Note: the PDK is modified. The flow below ran on ASAP7 with modified .lib files, in which the cells' delays, pin capacitances and power were randomly rescaled. The results are therefore not those of the original ASAP7. The other PDK files (.lef, .gds, wire RC) are unchanged.

===== config.mk =====
export PLATFORM = asap7
export DESIGN_NAME = async_fifo_rd_streamer
export DESIGN_NICKNAME = d
export VERILOG_FILES = /design/src/rtl/async_fifo_rd_streamer.sv
export SDC_FILE = /design/constraint.sdc
export NUM_CORES = 1
export LEC_CHECK = 0
export BUFFER_PORTS_ARGS = -buffer_cell BUFx4_ASAP7_75t_R
export CORE_MARGIN = 1
export CORE_UTILIZATION = 33
export CORNER = TC
export CTS_BUF_LIST = BUFx8_ASAP7_75t_R
export CTS_CLUSTER_DIAMETER = 15
export CTS_CLUSTER_SIZE = 14
export DETAILED_ROUTE_END_ITERATION = 10
export SYNTH_ARGS = -nofsm -noshare
export SYNTH_HDL_FRONTEND = slang
export SYNTH_SLANG_ARGS = --single-unit
export TC_NLDM_LIB_FILES = /design/modified/asap7sc7p5t_AO_RVT_TT_nldm_211120.lib /design/modified/asap7sc7p5t_INVBUF_RVT_TT_nldm_220122.lib /design/modified/asap7sc7p5t_OA_RVT_TT_nldm_211120.lib /design/modified/asap7sc7p5t_SIMPLE_RVT_TT_nldm_211120.lib /design/modified/asap7sc7p5t_SEQ_RVT_TT_nldm_220123.lib

===== constraint.sdc =====
# times in ps, capacitances in fF
create_clock -name rclk -period 638 [get_ports rclk]
set_input_delay 31.9 -clock rclk [delete_from_list [all_inputs] [get_ports rclk]]
set_output_delay 31.9 -clock rclk [all_outputs]
set_load 5 [all_outputs]

===== src/rtl/async_fifo_rd_streamer.sv =====
// Read-side burst streamer: pops a counted burst from an async FIFO
// into a 2-entry skid buffer feeding a valid/ready stream.
module async_fifo_rd_streamer #(
  parameter int FIFO_DATA_WIDTH = 8,
  parameter int LEN_WIDTH       = 16
) (
  input  logic                       rclk,
  input  logic                       rrst_n,
  input  logic                       rempty,
  input  logic [FIFO_DATA_WIDTH-1:0] rdata,
  output logic                       rinc,
  input  logic                       start,
  input  logic [LEN_WIDTH-1:0]       burst_len,
  input  logic                       abort,
  output logic                       m_valid,
  output logic [FIFO_DATA_WIDTH-1:0] m_data,
  input  logic                       m_ready,
  output logic                       busy,
  output logic                       done,
  output logic                       aborted,
  output logic [LEN_WIDTH-1:0]       pop_count
);

  typedef enum logic [1:0] {
    IDLE,
    RUN,
    FLUSH,
    DONE
  } state_t;

  state_t                     state;
  state_t                     state_nx;
  logic [LEN_WIDTH-1:0]       remaining;
  logic [FIFO_DATA_WIDTH-1:0] e0;
  logic [FIFO_DATA_WIDTH-1:0] e1;
  logic [1:0]                 occ;
  logic                       take;
  logic                       room;
  logic                       last_pop;

  assign m_valid  = (occ != 2'd0);
  assign m_data   = e0;
  assign take     = m_valid & m_ready;
  assign room     = (occ != 2'd2) | take;
  assign busy     = (state != IDLE);
  assign done     = (state == DONE);
  assign last_pop = rinc & (remaining == LEN_WIDTH'(1));

  // rrst_n gating keeps rinc low while reset is held
  assign rinc = rrst_n & (state == RUN) & ~rempty & ~abort
              & (remaining != '0) & room;

  always_comb begin
    state_nx = state;
    unique case (state)
      IDLE: begin
        if (start)
          state_nx = (burst_len == '0) ? DONE : RUN;
      end
      RUN: begin
        if (abort || last_pop || remaining == '0)
          state_nx = FLUSH;
      end
      FLUSH: begin
        if (occ == 2'd0)
          state_nx = DONE;
      end
      DONE: state_nx = IDLE;
      default: state_nx = IDLE;
    endcase
  end

  always_ff @(posedge rclk) begin
    if (!rrst_n) begin
      state     <= IDLE;
      remaining <= '0;
      pop_count <= '0;
      aborted   <= 1'b0;
    end else begin
      state <= state_nx;
      if (state == IDLE && start) begin
        remaining <= burst_len;
        pop_count <= '0;
        aborted   <= 1'b0;
      end
      if (state == RUN && abort)
        aborted <= 1'b1;
      if (rinc) begin
        remaining <= remaining - LEN_WIDTH'(1);
        pop_count <= pop_count + LEN_WIDTH'(1);
      end
    end
  end

  // e0 is always the oldest word; e1 only holds data when occ==2
  always_ff @(posedge rclk) begin
    if (!rrst_n) begin
      e0  <= '0;
      e1  <= '0;
      occ <= 2'd0;
    end else begin
      unique case ({rinc, take})
        2'b10: begin
          if (occ == 2'd0) e0 <= rdata;
          else             e1 <= rdata;
          occ <= occ + 2'd1;
        end
        2'b01: begin
          e0  <= e1;
          occ <= occ - 2'd1;
        end
        2'b11: begin
          if (occ == 2'd1) begin
            e0 <= rdata;
          end else begin
            e0 <= e1;
            e1 <= rdata;
          end
        end
        default: ;
      endcase
    end
  end

endmodule


===== asap7_excerpts/config.mk =====
# From asap7/config.mk (excerpt)
# The design's config.mk overrides what is set with ?=.
export DONT_USE_CELLS          = *x1p*_ASAP7* *xp*_ASAP7*
export DONT_USE_CELLS          += SDF* ICG*
export IO_PLACER_H             ?= M4
export IO_PLACER_V             ?= M5
export MIN_ROUTING_LAYER       ?= M2
export MIN_CLK_ROUTING_LAYER   ?= M4
export MAX_ROUTING_LAYER       ?= M7

===== asap7_excerpts/tech.lef =====
# From asap7/lef/asap7_tech_1x_201209.lef (excerpt)
LAYER M2
  TYPE ROUTING ;
  DIRECTION HORIZONTAL ;
  WIDTH 0.018 ;
  PITCH 0.045 0.036 ;
END M2
LAYER M3
  TYPE ROUTING ;
  DIRECTION VERTICAL ;
  PITCH 0.036 ;
  WIDTH 0.018 ;
END M3
LAYER M4
  TYPE ROUTING ;
  DIRECTION HORIZONTAL ;
  PITCH 0.048 ;
  WIDTH 0.024 ;
END M4
LAYER M5
  TYPE ROUTING ;
  DIRECTION VERTICAL ;
  PITCH 0.048 ;
  WIDTH 0.024 ;
END M5
LAYER M6
  TYPE ROUTING ;
  DIRECTION HORIZONTAL ;
  PITCH 0.064 ;
  WIDTH 0.032 ;
END M6
LAYER M7
  TYPE ROUTING ;
  DIRECTION VERTICAL ;
  PITCH 0.064 ;
  WIDTH 0.032 ;
  TYPE ROUTING ;
  DIRECTION VERTICAL ;
END M7
# From asap7/lef/asap7sc7p5t_28_R_1x_220121a.lef (excerpt)
SITE asap7sc7p5t
  CLASS CORE ;
  SIZE 0.054 BY 0.270 ;
END asap7sc7p5t

===== asap7_excerpts/setRC.tcl =====
# From asap7/setRC.tcl (excerpt)
# Resistance in kohm and capacitance in fF, per um of wire. Final timing uses extracted values instead.
set_layer_rc -layer M2 -resistance 4.62311E-02 -capacitance 1.84542E-01
set_layer_rc -layer M3 -resistance 3.63251E-02 -capacitance 1.53955E-01
set_layer_rc -layer M4 -resistance 2.03083E-02 -capacitance 1.89434E-01
set_layer_rc -layer M5 -resistance 1.93005E-02 -capacitance 1.71593E-01
set_layer_rc -layer M6 -resistance 1.18619E-02 -capacitance 1.76146E-01
set_layer_rc -layer M7 -resistance 1.25311E-02 -capacitance 1.47030E-01
set_wire_rc -signal -resistance 3.23151E-02 -capacitance 1.73323E-01
set_wire_rc -clock -resistance 5.13971E-02 -capacitance 1.44549E-01

===== asap7_excerpts/modified/cells.lib =====
/* modified .lib (not the original values) */
/* Excerpt of the modified library that the flow read. It holds, for a selection of cell families,
   the type with the most total area after synthesis (run 1). Some cells of the worst setup path
   after layout (run 1) are included. Some of that path's arcs have their delay table, with only the
   index points near the path's slews and loads. The other tables are samples, cut to their first
   index points. All files have the units and conditions of the first. Other cells, attributes and
   tables are omitted. */
/* /design/modified/asap7sc7p5t_AO_RVT_TT_nldm_211120.lib (modified) */
library (asap7sc7p5t_AO_RVT_TT_nldm_211120) {
  delay_model : table_lookup;
  capacitive_load_unit (1,ff);
  leakage_power_unit : "1pW";
  time_unit : "1ps";
  voltage_unit : "1V";
  nom_voltage : 0.7;
  lu_table_template (delay_template_7x7_x1) {
    variable_1 : input_net_transition;
    variable_2 : total_output_net_capacitance;
  }
  cell (AO21x1_ASAP7_75t_R) {
    area : 0.08748;
    leakage_power () {
      value : 154.093;
    }
    pin (Y) {
      direction : output;
      function : "(A1 * A2) + (B)";
      max_capacitance : 46.08;
      timing () {
        related_pin : "A1";
        timing_sense : positive_unate;
        timing_type : combinational;
        cell_rise (delay_template_7x7_x1) {
          index_1 ("5, 10");
          index_2 ("0.72, 1.44, 2.88");
          values ( \
            "17.8382, 21.3394, 27.7014", \
            "19.0235, 22.523, 28.8792" \
          );
        }
      }
    }
    pin (A1) {
      direction : input;
      capacitance : 0.556025;
    }
    pin (A2) {
      direction : input;
      capacitance : 0.57002;
    }
    pin (B) {
      direction : input;
      capacitance : 0.570737;
    }
  }
}
/* /design/modified/asap7sc7p5t_INVBUF_RVT_TT_nldm_220122.lib (modified) */
library (asap7sc7p5t_INVBUF_RVT_TT_nldm_211120) {
  lu_table_template (delay_template_7x7_x1) {
    variable_1 : input_net_transition;
    variable_2 : total_output_net_capacitance;
  }
  cell (BUFx2_ASAP7_75t_R) {
    area : 0.0729;
    leakage_power () {
      value : 125.512;
    }
    pin (Y) {
      direction : output;
      function : "A";
      max_capacitance : 92.16;
    }
    pin (A) {
      direction : input;
      capacitance : 0.550307;
    }
  }
  cell (BUFx4f_ASAP7_75t_R) {
    area : 0.11664;
    pin (Y) {
      direction : output;
      function : "A";
      max_capacitance : 184.32;
      timing () {
        related_pin : "A";
        timing_sense : positive_unate;
        timing_type : combinational;
        cell_fall (delay_template_7x7_x1) {
          index_1 ("20, 40, 80");
          index_2 ("2.88, 5.76, 11.52");
          values ( \
            "42.6703, 48.2499, 57.9362", \
            "54.2157, 60.0468, 69.9163", \
            "70.0424, 76.2779, 86.4467" \
          );
        }
      }
    }
    pin (A) {
      direction : input;
      capacitance : 1.03432;
    }
  }
  cell (INVx1_ASAP7_75t_R) {
    area : 0.04374;
    leakage_power () {
      value : 97.2017;
    }
    pin (Y) {
      direction : output;
      function : "!A";
      max_capacitance : 46.08;
    }
    pin (A) {
      direction : input;
      capacitance : 0.570334;
    }
  }
  cell (INVx5_ASAP7_75t_R) {
    area : 0.10206;
    pin (Y) {
      direction : output;
      function : "!A";
      max_capacitance : 184.32;
      timing () {
        related_pin : "A";
        timing_sense : negative_unate;
        timing_type : combinational;
        cell_fall (delay_template_7x7_x1) {
          index_1 ("40, 80, 160");
          index_2 ("5.76, 11.52");
          values ( \
            "23.8492, 33.1696", \
            "31.3153, 44.201", \
            "41.133, 58.7011" \
          );
        }
      }
    }
    pin (A) {
      direction : input;
      capacitance : 2.67489;
    }
  }
}
/* /design/modified/asap7sc7p5t_OA_RVT_TT_nldm_211120.lib (modified) */
library (asap7sc7p5t_OA_RVT_TT_nldm_211120) {
  lu_table_template (delay_template_7x7_x1) {
    variable_1 : input_net_transition;
    variable_2 : total_output_net_capacitance;
  }
  power_lut_template (power_template_7x7_x1) {
    variable_1 : input_transition_time;
    variable_2 : total_output_net_capacitance;
  }
  cell (OA21x2_ASAP7_75t_R) {
    area : 0.10206;
    leakage_power () {
      value : 177.822;
    }
    pin (Y) {
      direction : output;
      function : "(A1 * B) + (A2 * B)";
      max_capacitance : 92.16;
      timing () {
        related_pin : "A1";
        timing_sense : positive_unate;
        timing_type : combinational;
        cell_rise (delay_template_7x7_x1) {
          index_1 ("5, 10");
          index_2 ("1.44, 2.88, 5.76");
          values ( \
            "37.2318, 43.7415, 55.0401", \
            "39.9163, 46.4216, 57.7062" \
          );
        }
      }
      internal_power () {
        related_pin : "B";
        when : "(!A1 * A2)";
        rise_power (power_template_7x7_x1) {
          index_1 ("5, 10");
          index_2 ("1.44, 2.88, 5.76");
          values ( \
            "0.0978302, 0.102558, 0.107354", \
            "0.0957446, 0.10033, 0.105249" \
          );
        }
      }
    }
    pin (A1) {
      direction : input;
      capacitance : 0.465935;
    }
    pin (A2) {
      direction : input;
      capacitance : 0.491308;
    }
    pin (B) {
      direction : input;
      capacitance : 0.481029;
    }
  }
}
/* /design/modified/asap7sc7p5t_SIMPLE_RVT_TT_nldm_211120.lib (modified) */
library (asap7sc7p5t_SIMPLE_RVT_TT_nldm_211120) {
  lu_table_template (delay_template_7x7_x1) {
    variable_1 : input_net_transition;
    variable_2 : total_output_net_capacitance;
  }
  power_lut_template (power_template_7x7_x1) {
    variable_1 : input_transition_time;
    variable_2 : total_output_net_capacitance;
  }
  cell (AND3x1_ASAP7_75t_R) {
    area : 0.08748;
    leakage_power () {
      value : 120.912;
    }
    pin (Y) {
      direction : output;
      function : "(A * B * C)";
      max_capacitance : 46.08;
    }
    pin (A) {
      direction : input;
      capacitance : 0.589755;
    }
    pin (B) {
      direction : input;
      capacitance : 0.553015;
    }
    pin (C) {
      direction : input;
      capacitance : 0.55229;
    }
  }
  cell (AND4x1_ASAP7_75t_R) {
    area : 0.10206;
    pin (Y) {
      direction : output;
      function : "(A * B * C * D)";
      max_capacitance : 46.08;
      timing () {
        related_pin : "B";
        timing_sense : positive_unate;
        timing_type : combinational;
        cell_rise (delay_template_7x7_x1) {
          index_1 ("80, 160");
          index_2 ("5.76, 11.52");
          values ( \
            "68.1064, 92.2056", \
            "77.7703, 102.044" \
          );
        }
      }
    }
    pin (A) {
      direction : input;
      capacitance : 0.59462;
    }
    pin (B) {
      direction : input;
      capacitance : 0.552521;
    }
    pin (C) {
      direction : input;
      capacitance : 0.549304;
    }
    pin (D) {
      direction : input;
      capacitance : 0.567779;
    }
  }
  cell (NAND2x1_ASAP7_75t_R) {
    area : 0.08748;
    leakage_power () {
      value : 144.152;
    }
    pin (Y) {
      direction : output;
      function : "(!A) + (!B)";
      max_capacitance : 46.08;
      timing () {
        related_pin : "A";
        timing_sense : negative_unate;
        timing_type : combinational;
        cell_rise (delay_template_7x7_x1) {
          index_1 ("5, 10");
          index_2 ("0.72, 1.44, 2.88");
          values ( \
            "19.8203, 25.4819, 36.5245", \
            "23.0967, 28.9441, 39.9499" \
          );
        }
      }
      internal_power () {
        related_pin : "B";
        rise_power (power_template_7x7_x1) {
          index_1 ("5, 10, 20");
          index_2 ("0.72, 1.44, 2.88");
          values ( \
            "0.16675, 0.173383, 0.178755", \
            "0.16019, 0.165387, 0.171398", \
            "0.1537, 0.157654, 0.163644" \
          );
        }
      }
    }
    pin (A) {
      direction : input;
      capacitance : 0.940674;
    }
    pin (B) {
      direction : input;
      capacitance : 0.940814;
    }
  }
  cell (NOR3x1_ASAP7_75t_R) {
    area : 0.16038;
    leakage_power () {
      value : 151.771;
    }
    pin (Y) {
      direction : output;
      function : "(!A * !B * !C)";
      max_capacitance : 46.08;
      timing () {
        related_pin : "A";
        timing_sense : negative_unate;
        timing_type : combinational;
        cell_rise (delay_template_7x7_x1) {
          index_1 ("5, 10, 20");
          index_2 ("0.72, 1.44, 2.88");
          values ( \
            "11.6375, 15.4319, 22.8025", \
            "13.3478, 17.2475, 24.5633", \
            "16.3918, 20.8764, 28.2235" \
          );
        }
      }
    }
    pin (A) {
      direction : input;
      capacitance : 0.960563;
    }
    pin (B) {
      direction : input;
      capacitance : 0.933093;
    }
    pin (C) {
      direction : input;
      capacitance : 0.901696;
    }
  }
  cell (OR2x2_ASAP7_75t_R) {
    area : 0.08748;
    leakage_power () {
      value : 213.264;
    }
    pin (Y) {
      direction : output;
      function : "(A) + (B)";
      max_capacitance : 92.16;
    }
    pin (A) {
      direction : input;
      capacitance : 0.425642;
    }
    pin (B) {
      direction : input;
      capacitance : 0.437442;
    }
  }
  cell (OR3x1_ASAP7_75t_R) {
    area : 0.08748;
    pin (Y) {
      direction : output;
      function : "(A) + (B) + (C)";
      max_capacitance : 46.08;
      timing () {
        related_pin : "C";
        timing_sense : positive_unate;
        timing_type : combinational;
        cell_rise (delay_template_7x7_x1) {
          index_1 ("20, 40");
          index_2 ("5.76, 11.52");
          values ( \
            "52.6991, 82.9928", \
            "58.8183, 89.1418" \
          );
        }
      }
    }
    pin (A) {
      direction : input;
      capacitance : 0.496868;
    }
    pin (B) {
      direction : input;
      capacitance : 0.464572;
    }
    pin (C) {
      direction : input;
      capacitance : 0.464812;
    }
  }
  cell (XNOR2x2_ASAP7_75t_R) {
    area : 0.16038;
    leakage_power () {
      value : 210.518;
    }
    pin (Y) {
      direction : output;
      function : "(A * B) + (!A * !B)";
      max_capacitance : 92.16;
      timing () {
        related_pin : "A";
        timing_sense : positive_unate;
        timing_type : combinational;
        when : "B";
        cell_rise (delay_template_7x7_x1) {
          index_1 ("5, 10, 20");
          index_2 ("1.44, 2.88");
          values ( \
            "32.6224, 38.1279", \
            "34.3424, 39.8472", \
            "37.6915, 43.178" \
          );
        }
      }
    }
    pin (A) {
      direction : input;
      capacitance : 0.758671;
    }
    pin (B) {
      direction : input;
      capacitance : 0.733471;
    }
  }
}
/* /design/modified/asap7sc7p5t_SEQ_RVT_TT_nldm_220123.lib (modified) */
library (asap7sc7p5t_SEQ_RVT_TT_nldm_220123) {
  lu_table_template (delay_template_7x7) {
    variable_1 : input_net_transition;
    variable_2 : total_output_net_capacitance;
  }
  power_lut_template (passive_power_template_7x1) {
    variable_1 : input_transition_time;
  }
  cell (DFFHQNx1_ASAP7_75t_R) {
    area : 0.2916;
    leakage_power () {
      value : 197.574;
    }
    pin (QN) {
      direction : output;
      function : "IQN";
      max_capacitance : 46.08;
      timing () {
        related_pin : "CLK";
        timing_sense : non_unate;
        timing_type : rising_edge;
        cell_rise (delay_template_7x7) {
          index_1 ("20, 40, 80");
          index_2 ("2.88, 5.76");
          values ( \
            "118.376, 142.728", \
            "128.274, 152.618", \
            "141.877, 166.228" \
          );
        }
      }
    }
    pin (CLK) {
      direction : input;
      capacitance : 0.446252;
      internal_power () {
        when : "(!D * !QN)";
        fall_power (passive_power_template_7x1) {
          index_1 ("5, 10");
          values ( \
            "0.436116, 0.433508" \
          );
        }
      }
    }
    pin (D) {
      direction : input;
      capacitance : 0.525293;
    }
    ff (IQN,IQNN) {
      clocked_on : "CLK";
      next_state : "!D";
    }
  }
}

(results with the modified .lib)
=== Word-level counts from Yosys, hierarchy flattened ===
Cells that the tools add are included.

* Register bits after elaboration: 53

* Add/sub/neg operators: 4
* Equal/unequal tests: 15
* Multiplexer cells: 18
* Bitwise operators: 10
* Reductions and logical operators: 19

{| class="wikitable"
|+ Operators with widths
! kind !! number
|-
| $mux 16 || 4
|-
| $logic_not 16->1 || 2
|-
| $mux 8 || 4
|-
| $pmux 8 s3 || 1
|-
| $add 16x1->16 const B || 1
|-
| $eq 16x1->1 const B || 1
|-
| $pmux 8 s2 || 1
|-
| $reduce_bool 16->1 || 1
|-
| $sub 16x1->16 const B || 1
|-
| $ne 2x2->1 const B || 6
|-
| $reduce_bool 2->1 || 6
|-
| $eq 2x2->1 const B || 4
|-
| $mux 2 || 4
|-
| $pmux 2 s4 || 1
|-
| $and 1x1->1 || 7
|-
| $eq 2x1->1 const B || 3
|-
| $reduce_and 3->1 || 2
|-
| $logic_not 2->1 || 2
|-
| $pmux 2 s2 || 1
|-
| $reduce_bool 3->1 || 1
|-
| $add 2x1->2 const B || 1
|-
| $logic_and 1x1->1 || 2
|-
| $logic_or 1x1->1 || 2
|-
| $mux 1 || 2
|-
| other kinds (5) || 6
|}

=== Logic depth before layout (Yosys ltp) ===
Gate-level depths: netlist (run 1).

* Depth in word-level cells: 11
* Mapped depth: 11

=== Worst setup path before layout (run 1) ===
No wires, ideal clock.

* Path type: reg-to-reg
* Start: register state[1]
* End: register e1[6]
* Data arrival time: 530.4 ps
* Slack: 70.3 ps
* Stages on the path, launching flop included: 12
* Clock period less this slack: 567.7 ps
* Cell sequence: DFFHQNx1 BUFx6f INVx2 OR3x1 OR4x1 BUFx3 AO21x2 BUFx12f BUFx12f NAND2x1 OA211x2 BUFx3

* Longest elaborated chain between the ends: 9
* Elaborated cells between the ends (all ways): 13

{| class="wikitable"
|+ RTL lines
! what !! line !! text
|-
| from (decl) || 31 || <nowiki>state_t state;</nowiki>
|-
| from (signal assigned) || 80 || <nowiki>state <= state_nx;</nowiki>
|-
| $eq 2x1->1 * || 50 || <nowiki>assign rinc = rrst_n & (state == RUN) & ~rempty & ~abort</nowiki>
|-
| $and 1x1->1 * (3 in series) || 50 ||
|-
| $and 1x1->1 * (2 in series) || 51 || <nowiki>& (remaining != '0) & room;</nowiki>
|-
| $eq 2x2->1 || 102 || <nowiki>unique case ({rinc, take})</nowiki>
|-
| $ne 2x2->1 (no line) / $reduce_bool 2->1 (equally long branches) || -- ||
|-
| $reduce_and 3->1 (no line) || -- ||
|-
| to (signal assigned) || 105 || <nowiki>else e1 <= rdata;</nowiki>
|-
| to (signal assigned) || 117 || <nowiki>e1 <= rdata;</nowiki>
|-
| to (decl) || 35 || <nowiki>logic [FIFO_DATA_WIDTH-1:0] e1;</nowiki>
|}

Every way passes the cells marked *; elsewhere a longest branch is shown, timed or not.
A chain may end at the register's enable or synchronous reset.

=== Worst setup path in the final report (run 1) ===
* Start: register remaining[1]
* End: output rinc

* Longest elaborated chain between the ends: 3

{| class="wikitable"
|+ RTL lines
! what !! line !! text
|-
| from (decl) || 33 || <nowiki>logic [LEN_WIDTH-1:0] remaining;</nowiki>
|-
| from (signal assigned) || 82 || <nowiki>remaining <= burst_len;</nowiki>
|-
| from (signal assigned) || 89 || <nowiki>remaining <= remaining - LEN_WIDTH'(1);</nowiki>
|-
| $reduce_bool 16->1 || 51 ||
|-
| $and 1x1->1 (2 in series) || 51 ||
|-
| to (decl) || 11 || <nowiki>output logic rinc,</nowiki>
|}

Every way passes these cells.

=== Use of the excerpt's cells after synthesis (run 1) ===
{| class="wikitable"
|+ Cells by type
! cell type !! number !! total area (um^2)
|-
| DFFHQNx1 || 53 || 15.455
|-
| NAND2x1 || 28 || 2.449
|-
| OA21x2 || 24 || 2.449
|-
| INVx1 || 37 || 1.618
|-
| AND3x1 || 18 || 1.575
|-
| AO21x1 || 17 || 1.487
|-
| BUFx2 || 19 || 1.385
|-
| OR2x2 || 15 || 1.312
|-
| OR3x1 || 13 || 1.137
|-
| AND4x1 || 8 || 0.816
|-
| NOR3x1 || 5 || 0.802
|-
| XNOR2x2 || 1 || 0.160
|-
| BUFx4f || 1 || 0.117
|-
| INVx5 || 1 || 0.102
|-
| other types (21) || 101 || 11.751
|-
| all cells || 341 || 42.617
|}

=== Worst setup path after layout (run 1), arc by arc ===
Loads are pin plus wire capacitance. Wire resistance can move a delay away from a plain table lookup.

* Path type: reg-to-output
* Launch clock arrival: 100.1 ps

{| class="wikitable"
|+ Arcs
! cell type !! timing arc !! edges !! input wire delay (ps) !! input slew (ps) !! fanout !! load (fF) !! cell delay (ps) !! output arrival (ps)
|-
| DFFHQNx1 || CLK to QN || rise to rise || 0.0 || 35.3 || 5 || 3.60 || 132.0 || 232.0
|-
| AND4x1 || B to Y || rise to rise || 0.1 || 80.4 || 12 || 7.82 || 76.0 || 308.2
|-
| AND5x1 || D to Y || rise to rise || 1.1 || 81.3 || 4 || 2.81 || 60.8 || 370.1
|-
| OR3x1 || C to Y || rise to rise || 0.2 || 36.2 || 11 || 10.37 || 81.0 || 451.3
|-
| INVx5 || A to Y || rise to fall || 1.8 || 131.1 || 14 || 10.78 || 50.5 || 503.6
|-
| BUFx4f || A to Y || fall to fall || 2.0 || 67.1 || 1 || 5.16 || 69.6 || 575.2
|}

* Data arrival time: 575.6 ps
* Required time: 606.1 ps
* Slack: 30.5 ps

(results with the modified .lib)
==> results of run 1 <==
==> layout by cell type, fill, tap and decap left out, types with 5 or more instances in the layout <==
cell | Yosys | layout
AND2x2 | 11 | 11
AND3x1 | 18 | 18
AND4x1 | 8 | 8
AND5x1 | 5 | 5
AO21x1 | 17 | 17
AO32x1 | 12 | 12
AOI211x1 | 5 | 5
AOI21x1 | 10 | 10
BUFx2 | 19 | 22
BUFx4 | 1 | 57
BUFx8 | 0 | 5
DFFHQNx1 | 53 | 53
INVx1 | 37 | 37
NAND2x1 | 28 | 28
NOR2x1 | 7 | 7
NOR3x1 | 5 | 5
OA211x2 | 13 | 13
OA21x2 | 24 | 24
OAI21x1 | 5 | 5
OR2x2 | 15 | 15
OR3x1 | 13 | 13
OR4x1 | 8 | 8
==> sequential cells by signal, summed over array words and instances (netlist names) <==
register   count
pop_count     16
remaining     16
e1             8
m_data         8
occ            2
state          2
aborted        1
==> worst max-delay path: cells and delay by family (launching register included) <==
| family | cells | cell delay [ps] |
|---|---|---|
| and+or+nand+nor | 3 | 218 |
| buffers and inverters | 2 | 120 |
| DFF | 1 | 132 |
==> routing by layer <==
metal / GRT usage [%] / wire length, um / up-vias
M1: - / - / 1311
M2: 14.2 / 373 / 1632
M3: 11.2 / 388 / 150
M4: 2.10 / 74 / 33
M5: 1.83 / 22 / 0
M6: 0 / 0 / 0
M7: 0 / 0 / -
==> kinds of logic (layout without fill, tap and decap cells) <==
kind of cell | count (synthesis) | count (layout) | share of synthesized area, %
simple gates | 122 | 122 | 27.1
buf+inv | 70 | 131 | 10.9
flops | 53 | 53 | 36.3
compound gates | 94 | 94 | 25.0
xor+xnor | 2 | 2 | 0.753
==> final cells by class <==
class	count	area, um^2
clock buffers	5	0.875
clock inverters	3	0.321
fillers	625	73.8
inverters	39	1.78
multi-input cells	218	22.5
flip-flops and latches	53	15.5
well taps	82	2.39
repair buffers	83	7.80
repair inverters	1	0.0583
==> path summary, 6_finish.rpt <==
kind | endpoint | cells after the start | from | slack [ps]
hold / removal | remaining[15] | 3 | burst_len[15] | 3
hold reg to reg | m_data[0] | 2 | m_data[0] | 103
setup / recovery | rinc | 5 | remaining[1] | 31
setup reg to reg | state[0] | 6 | remaining[1] | 79
==> what timing repair did <==
action                                  in CTS  in global routing
gates resized for setup                      1                  0
endpoints found under the hold margin       25                  2
endpoints found under the setup margin       1                  1
cloned                                       0                  1
hold buffers                                20                  2
==> where the power goes <==
part	leakage, nW	internal (mW)	switching (mW)	total (mW)
registers	10.1	0.0798	0.00462	0.0844
logic	42.7	0.0174	0.0260	0.0434
clock network	1.88	0.0235	0.0356	0.0592
==> metrics.yaml, run 1 <==
setup_viol: 0
slew-limit-headroom_pct: 33.1
fin_nets: 431
hold_viol: 0
ys.flop_type: "DFFHQNx1"
cts-buffers-inserted: 5
whs_ps: 3.09
cts_setup_buffers: 0
synthTopCellsByArea: "DFFHQNx1 36%, NAND2x1 5.7%, OA21x2 5.7%"
die_h_um: 13.4
start_util_pct: 34.1
yosys_warnings: 1
critPathKind: "register to primary output"
root_buffer: "BUFx8"
ir_drop_mv: 1.88
slowest_delay_ps: 132
cp_max_fo: 14
core-area_um2: 125
rsz0062_at_grt: "false"
numPortBuffers: 58
drt_iter0_markers: 83
syn2layout_area_growth_pct: 20.1
wl_per_cell_um: 1.77
clk_pin_slew_ps: 36
cts_htree_levels: 2
crit_required_ps: 606
yosysMostFrequentCell: "DFFHQNx1"
die_w_um: 13.4
utilization_pct: 41.0
period_share_pct: 95.2
gr-usage-all-layers_pct: 5.99
slew_violations: 0
netlist_area_um2: 42.6
cp.arrival_ps: 576
synth_nets: 371
synth_top_cell_by_area: "DFFHQNx1"
postSynthCellCount: 341
drt-total-wl_um: 858
dpl_cell_area_um2: 48.3
hold_class: "input pin to register"
grt_pass1_vias: 3008
preCtsSetupSlack_ps: 78.1
die-area_um2: 179
num_rows: 41
power.density_nw_per_um2: 3650
timing.fmax_mhz: 1650
dpl.hpwl_um: 621
endpoint_kind: "primary output"
cts_tree: "done"
synthDistinctLibCells: 35
drc_errors: 0
p_leak_nw: 54.7
tightest_slew_ps: 214
cts_num_sinks: 53
status: "completed"
async_flop_share_pct: 0
synth_top_area_share_pct: 36.3
seq_area_frac_synth_pct: 36.3
grt_max_degree: 39
timing.setup.tns_ps: 0
worstPathCellList: "AND4x1 -> AND5x1 -> OR3x1 -> INVx5 -> BUFx4f"
final_area_um2: 51.2
synth-seq-cells: 53
maxCapViolations: 0
cts_buffer_depth: 2
num_io_pins: 59
worst_slack_ps: 30.5
grt_pass1_wl_mm: 1.39
finalNonFillerCells: 484
ant_nets: 0
ys_top_cells_by_count: "53 x DFFHQNx1, 37 x INVx1, 28 x NAND2x1"
drive_above_1_share_pct: 40.0
gp_congestion: 0.519
critPathLaunchType: "register"
power.total_uw: 187
min_period_ps: 607
clk_latency_ps: 102
gr-total-overflow: 0
crit_path_top_delay_cell: "DFFHQNx1"
vias_per_cell: 6.46
drt_first_pass_iters: 4
avgSynthCellArea_um2: 0.125
vias: 3126
diodes: 0
fin_skew_ps: 6.18
place_inst: 453
(Power assumes the default switching activity.)
==> run 2, diff against run 1 <==
--- a/config.mk
+++ b/config.mk
@@ -5,6 +5,7 @@
 export SDC_FILE = /design/constraint.sdc
 export NUM_CORES = 1
 export LEC_CHECK = 0
+export ABC_AREA = 1
 export BUFFER_PORTS_ARGS = -buffer_cell BUFx4_ASAP7_75t_R
 export CORE_MARGIN = 1
 export CORE_UTILIZATION = 33
(results with the modified .lib)
==> metrics.yaml, run 2 <==
status: "completed"
syn2layout_area_growth_pct: 23.7
regArea_um2: 15.5
slew-limit-headroom_pct: 38.0
dpl.hpwl_um: 754
cts_num_sinks: 53
final_common_cell: "INVx1"
grt_pass1_vias: 3738
power.total_uw: 228
crit_required_ps: 606
synthDistinctLibCells: 27
fin_nets: 563
crit_path_top_delay_cell: "DFFHQNx1"
synth_top_area_share_pct: 30.9
seq_area_frac_synth_pct: 30.9
whs_ps: 0.761
ir_drop_mv: 1.17
die-area_um2: 205
critPathLaunch: "remaining[0]"
ctsResizeCount: 0
gr-total-overflow: 0
gr-usage-all-layers_pct: 6.19
dpl_cell_area_um2: 57.6
grt_pass1_wl_mm: 1.70
largest_registers: "pop_count (16), remaining (16)"
worst_slack_ps: 45.1
preCtsSetupSlack_ps: 71.0
period_share_pct: 92.9
rsz0062_at_grt: "false"
power.density_nw_per_um2: 3680
p_leak_nw: 65.8
final_cell_mix: "91 x INVx1, 69 x AOI21x1, 58 x BUFx4"
ys.flop_type: "DFFHQNx1"
drt_iter0_markers: 43
wl_per_cell_um: 1.60
num_rows: 45
synthTopCellsByArea: "DFFHQNx1 31%, AOI21x1 16%, NOR2x1 9.6%"
async_flop_share_pct: 0
clk_pin_slew_ps: 37
numPortBuffers: 58
slew_violations: 0
final_area_um2: 61.9
reg2reg_from: "remaining[0]"
timing.fmax_mhz: 1690
tightest_slew_ps: 198
drt_first_pass_iters: 4
vias: 3759
cp_max_fo: 22
vias_per_cell: 6.02
hold_class: "input pin to register"
netlist_area_um2: 50.0
endpoint_kind: "primary output"
timing.setup.tns_ps: 0
setup_viol: 0
drt-total-wl_mm: 1.00
core-area_um2: 149
critPathKind: "register to primary output"
clk_latency_ps: 101
fin_skew_ps: 5.68
avgSynthCellArea_um2: 0.114
drive_above_1_share_pct: 29.8
min_period_ps: 593
cp.arrival_ps: 561
gp_congestion: 0.517
die_w_um: 14.3
slowest_delay_ps: 142
critPathLaunchType: "register"
maxCapViolations: 0
root_buffer: "BUFx8"
cts_tree: "done"
multi_input_area_um2: 29.2
final.fill_count: 767
path_common_cell: "AND2x4"
cts_buffer_depth: 2
utilization_pct: 41.5
hold_viol: 0
postSynthCellCount: 440
cts-buffers-inserted: 5
num_io_pins: 59
worstHoldStart: "burst_len[11]"
grt_max_degree: 32
place_inst: 577
yosysMostFrequentCell: "INVx1"
start_util_pct: 33.6
ant_nets: 0
ys_top_cells_by_count: "92 x INVx1, 69 x AOI21x1, 55 x NOR2x1"
synth-seq-cells: 53
finalNonFillerCells: 624
cts_htree_levels: 2
drc_errors: 0
worstPathCellList: "AND2x4 -> AND2x4 -> AND2x4 -> AND2x4 -> NOR3x2 -> BUFx4"
diodes: 0
synth_nets: 470
synth_top_cell_by_area: "DFFHQNx1"
yosys_warnings: 1
die_h_um: 14.3
-- run 2: where the power goes --
| part | switching (mW) | internal (mW) | total, mW |
|---|---|---|---|
| clock network | 0.0364 | 0.0234 | 0.0598 |
| logic | 0.0519 | 0.0278 | 0.0798 |
| registers | 0.00652 | 0.0814 | 0.0880 |
| total | 0.0948 | 0.133 | 0.228 |
-- run 2: layout make-up --
| cell class | count | share of cell area (%) |
|---|---|---|
| clock inverters | 3 | 0.825 |
| inverters | 93 | 6.65 |
| clock buffers | 5 | 1.41 |
| flip-flops and latches | 53 | 25.0 |
| multi-input cells | 280 | 47.2 |
| well taps | 90 | 4.24 |
| repair buffers | 100 | 14.7 |
-- run 2: path summary, 6_finish.rpt --
path | slack, ps | to | depth (start not counted)
max | 45 | rinc | 6
min | 0.8 | remaining[11] | 4
max reg2reg | 54 | pop_count[15] | 8
min reg2reg | 108 | pop_count[10] | 1
-- run 2: cell families (layout without fill, tap and decap cells) --
kind of cell | after synthesis | after routing | share of synthesized area (%)
buffers and inverters | 107 | 201 | 10.7
AOI/OAI and AO/OA | 124 | 124 | 29.2
DFF | 53 | 53 | 30.9
and+or+nand+nor | 154 | 154 | 28.6
xor gates and xnor gates | 2 | 2 | 0.642
-- run 2: worst max-delay path, delay by kind of cell, from the launching register on --
family	cells	cell delay [ps]
and+or+nand+nor	5	199
buffers and inverters	1	115
DFF	1	142
-- run 2: timing repair --
item | in CTS | in global routing
setup buffers | 0 | 0
hold buffers | 37 | 2
hold endpoints to repair | 35 | 2
-- run 2: per-layer routing --
metal / part of all wire, % / global-route usage (%) / wire length (um) / up-vias
M5: 3.3 / 1.71 / 33 / 0
M6: 0 / 0 / 0 / 0
M7: 0 / 0 / 0 / -
M4: 5.2 / 1.76 / 52 / 39
M1: - / - / - / 1601
M2: 42 / 14.1 / 421 / 1995
M3: 49 / 12.5 / 493 / 124
==> run 3, diff against run 2 <==
--- a/config.mk
+++ b/config.mk
@@ -8,7 +8,7 @@
 export ABC_AREA = 1
 export BUFFER_PORTS_ARGS = -buffer_cell BUFx4_ASAP7_75t_R
 export CORE_MARGIN = 1
-export CORE_UTILIZATION = 33
+export CORE_UTILIZATION = 25
 export CORNER = TC
 export CTS_BUF_LIST = BUFx8_ASAP7_75t_R
 export CTS_CLUSTER_DIAMETER = 15
(results with the modified .lib)
==> metrics.yaml, run 3 (synthesis gave the netlist of run 2 again) <==
critPathKind: "register to primary output"
ir_drop_mv: 1.03
vias: 3829
setup_viol: 0
drt_iter0_markers: 80
dpl.hpwl_um: 787
drc_errors: 0
worst_slack_ps: 51.4
min_period_ps: 587
ctsResizeCount: 0
preCtsSetupSlack_ps: 72.6
hold_viol: 0
die-area_um2: 261
cp.arrival_ps: 555
fin_skew_ps: 6.20
grt_pass1_vias: 3794
place_inst: 591
gp_congestion: 0.546
slew-limit-headroom_pct: 39.5
status: "completed"
die_w_um: 16.1
start_util_pct: 25.3
clk_pin_slew_ps: 37
drive_above_1_share_pct: 29.9
vias_per_cell: 5.99
period_share_pct: 91.9
final_common_cell: "INVx1"
cts_setup_buffers: 0
timing.setup.tns_ps: 0
critPathLaunchType: "register"
gr-usage-all-layers_pct: 4.96
cts_num_sinks: 53
timing.fmax_mhz: 1700
maxCapViolations: 0
crit_required_ps: 606
cts-buffers-inserted: 5
ant_nets: 0
clk_latency_ps: 100
hold_class: "input pin to register"
cts_htree_levels: 2
rsz0062_at_grt: "false"
die_h_um: 16.1
core-area_um2: 198
whs_ps: 2.37
wl_per_cell_um: 1.61
root_buffer: "BUFx8"
final_cell_mix: "91 x INVx1, 69 x AOI21x1, 58 x BUFx4"
cts_buffer_depth: 2
syn2layout_area_growth_pct: 24.6
num_rows: 52
p_leak_nw: 65.7
numPortBuffers: 58
grt_pass1_wl_mm: 1.71
hold_buffers: 38
fin_nets: 564
drt-total-wl_mm: 1.03
slew_violations: 0
cts_tree: "done"
cp_max_fo: 26
tightest_slew_ps: 194
endpoint_kind: "primary output"
gr-total-overflow: 0
num_io_pins: 59
grt_max_degree: 32
diodes: 0
drt_first_pass_iters: 3
final.fill_count: 936
power.density_nw_per_um2: 3620
finalNonFillerCells: 639
largest_registers: "pop_count (16), remaining (16)"
## run 3: changes by cell type in the layout (fill, tap and decap cells not counted), sizes merged
cell / delta
BUF: +1
## run 3: metrics by stage
step / power [mW] / cell area [um^2] / utilization, %
6_report: 0.226 / 62.3 / 31.5
5_1_grt: 0.235 / 62.3 / 31.5
4_1_cts: 0.227 / 62.1 / 31.4
3_5_place_dp: 0.168 / 58.0 / 29.3
3_3_place_gp: 0.167 / 58.0 / 29.3
2_1_floorplan: 0.154 / 50.0 / -
## run 3: final timing paths
check / from / slack [ps] / cells past startpoint / end
worst min register to register: pop_count[6] / 110 / 2 / pop_count[6]
worst min-delay path: burst_len[11] / 2 / 4 / remaining[11]
worst max-delay path: remaining[0] / 51 / 6 / rinc
worst max register to register: remaining[0] / 69 / 8 / pop_count[1]
## run 3: layout make-up
class	instances	area (um^2)	area share (%)
clock buffers	5	0.875	1.40
clock inverters	3	0.452	0.726
inverters	93	4.11	6.60
multi-input cells	280	29.2	46.9
flip-flops and latches	53	15.5	24.8
well taps	104	3.03	4.87
repair buffers	101	9.16	14.7
## run 3: critical path: stages, from the launching register on
cell and delay (ps):
DFFHQNx1 140, AND2x4 46, AND2x4 25, AND2x4 27, AND2x4 27, NOR3x2 72
BUFx4 114
## run 3: power by group
group	switching [mW]	internal, mW	total, mW	leakage, nW
registers	0.00647	0.0814	0.0879	10.1
logic	0.0521	0.0278	0.0799	54.0
clock network	0.0351	0.0228	0.0578	1.61
total	0.0936	0.132	0.226	65.7
## run 3: layer usage
layer,global-route usage [%],vias to the layer above,wire length (um)
M7,0,-,0
M6,0,0,0
M5,1.12,0,30
M4,1.71,40,56
M3,10.7,129,524
M2,10.4,2057,417
M1,-,1603,-
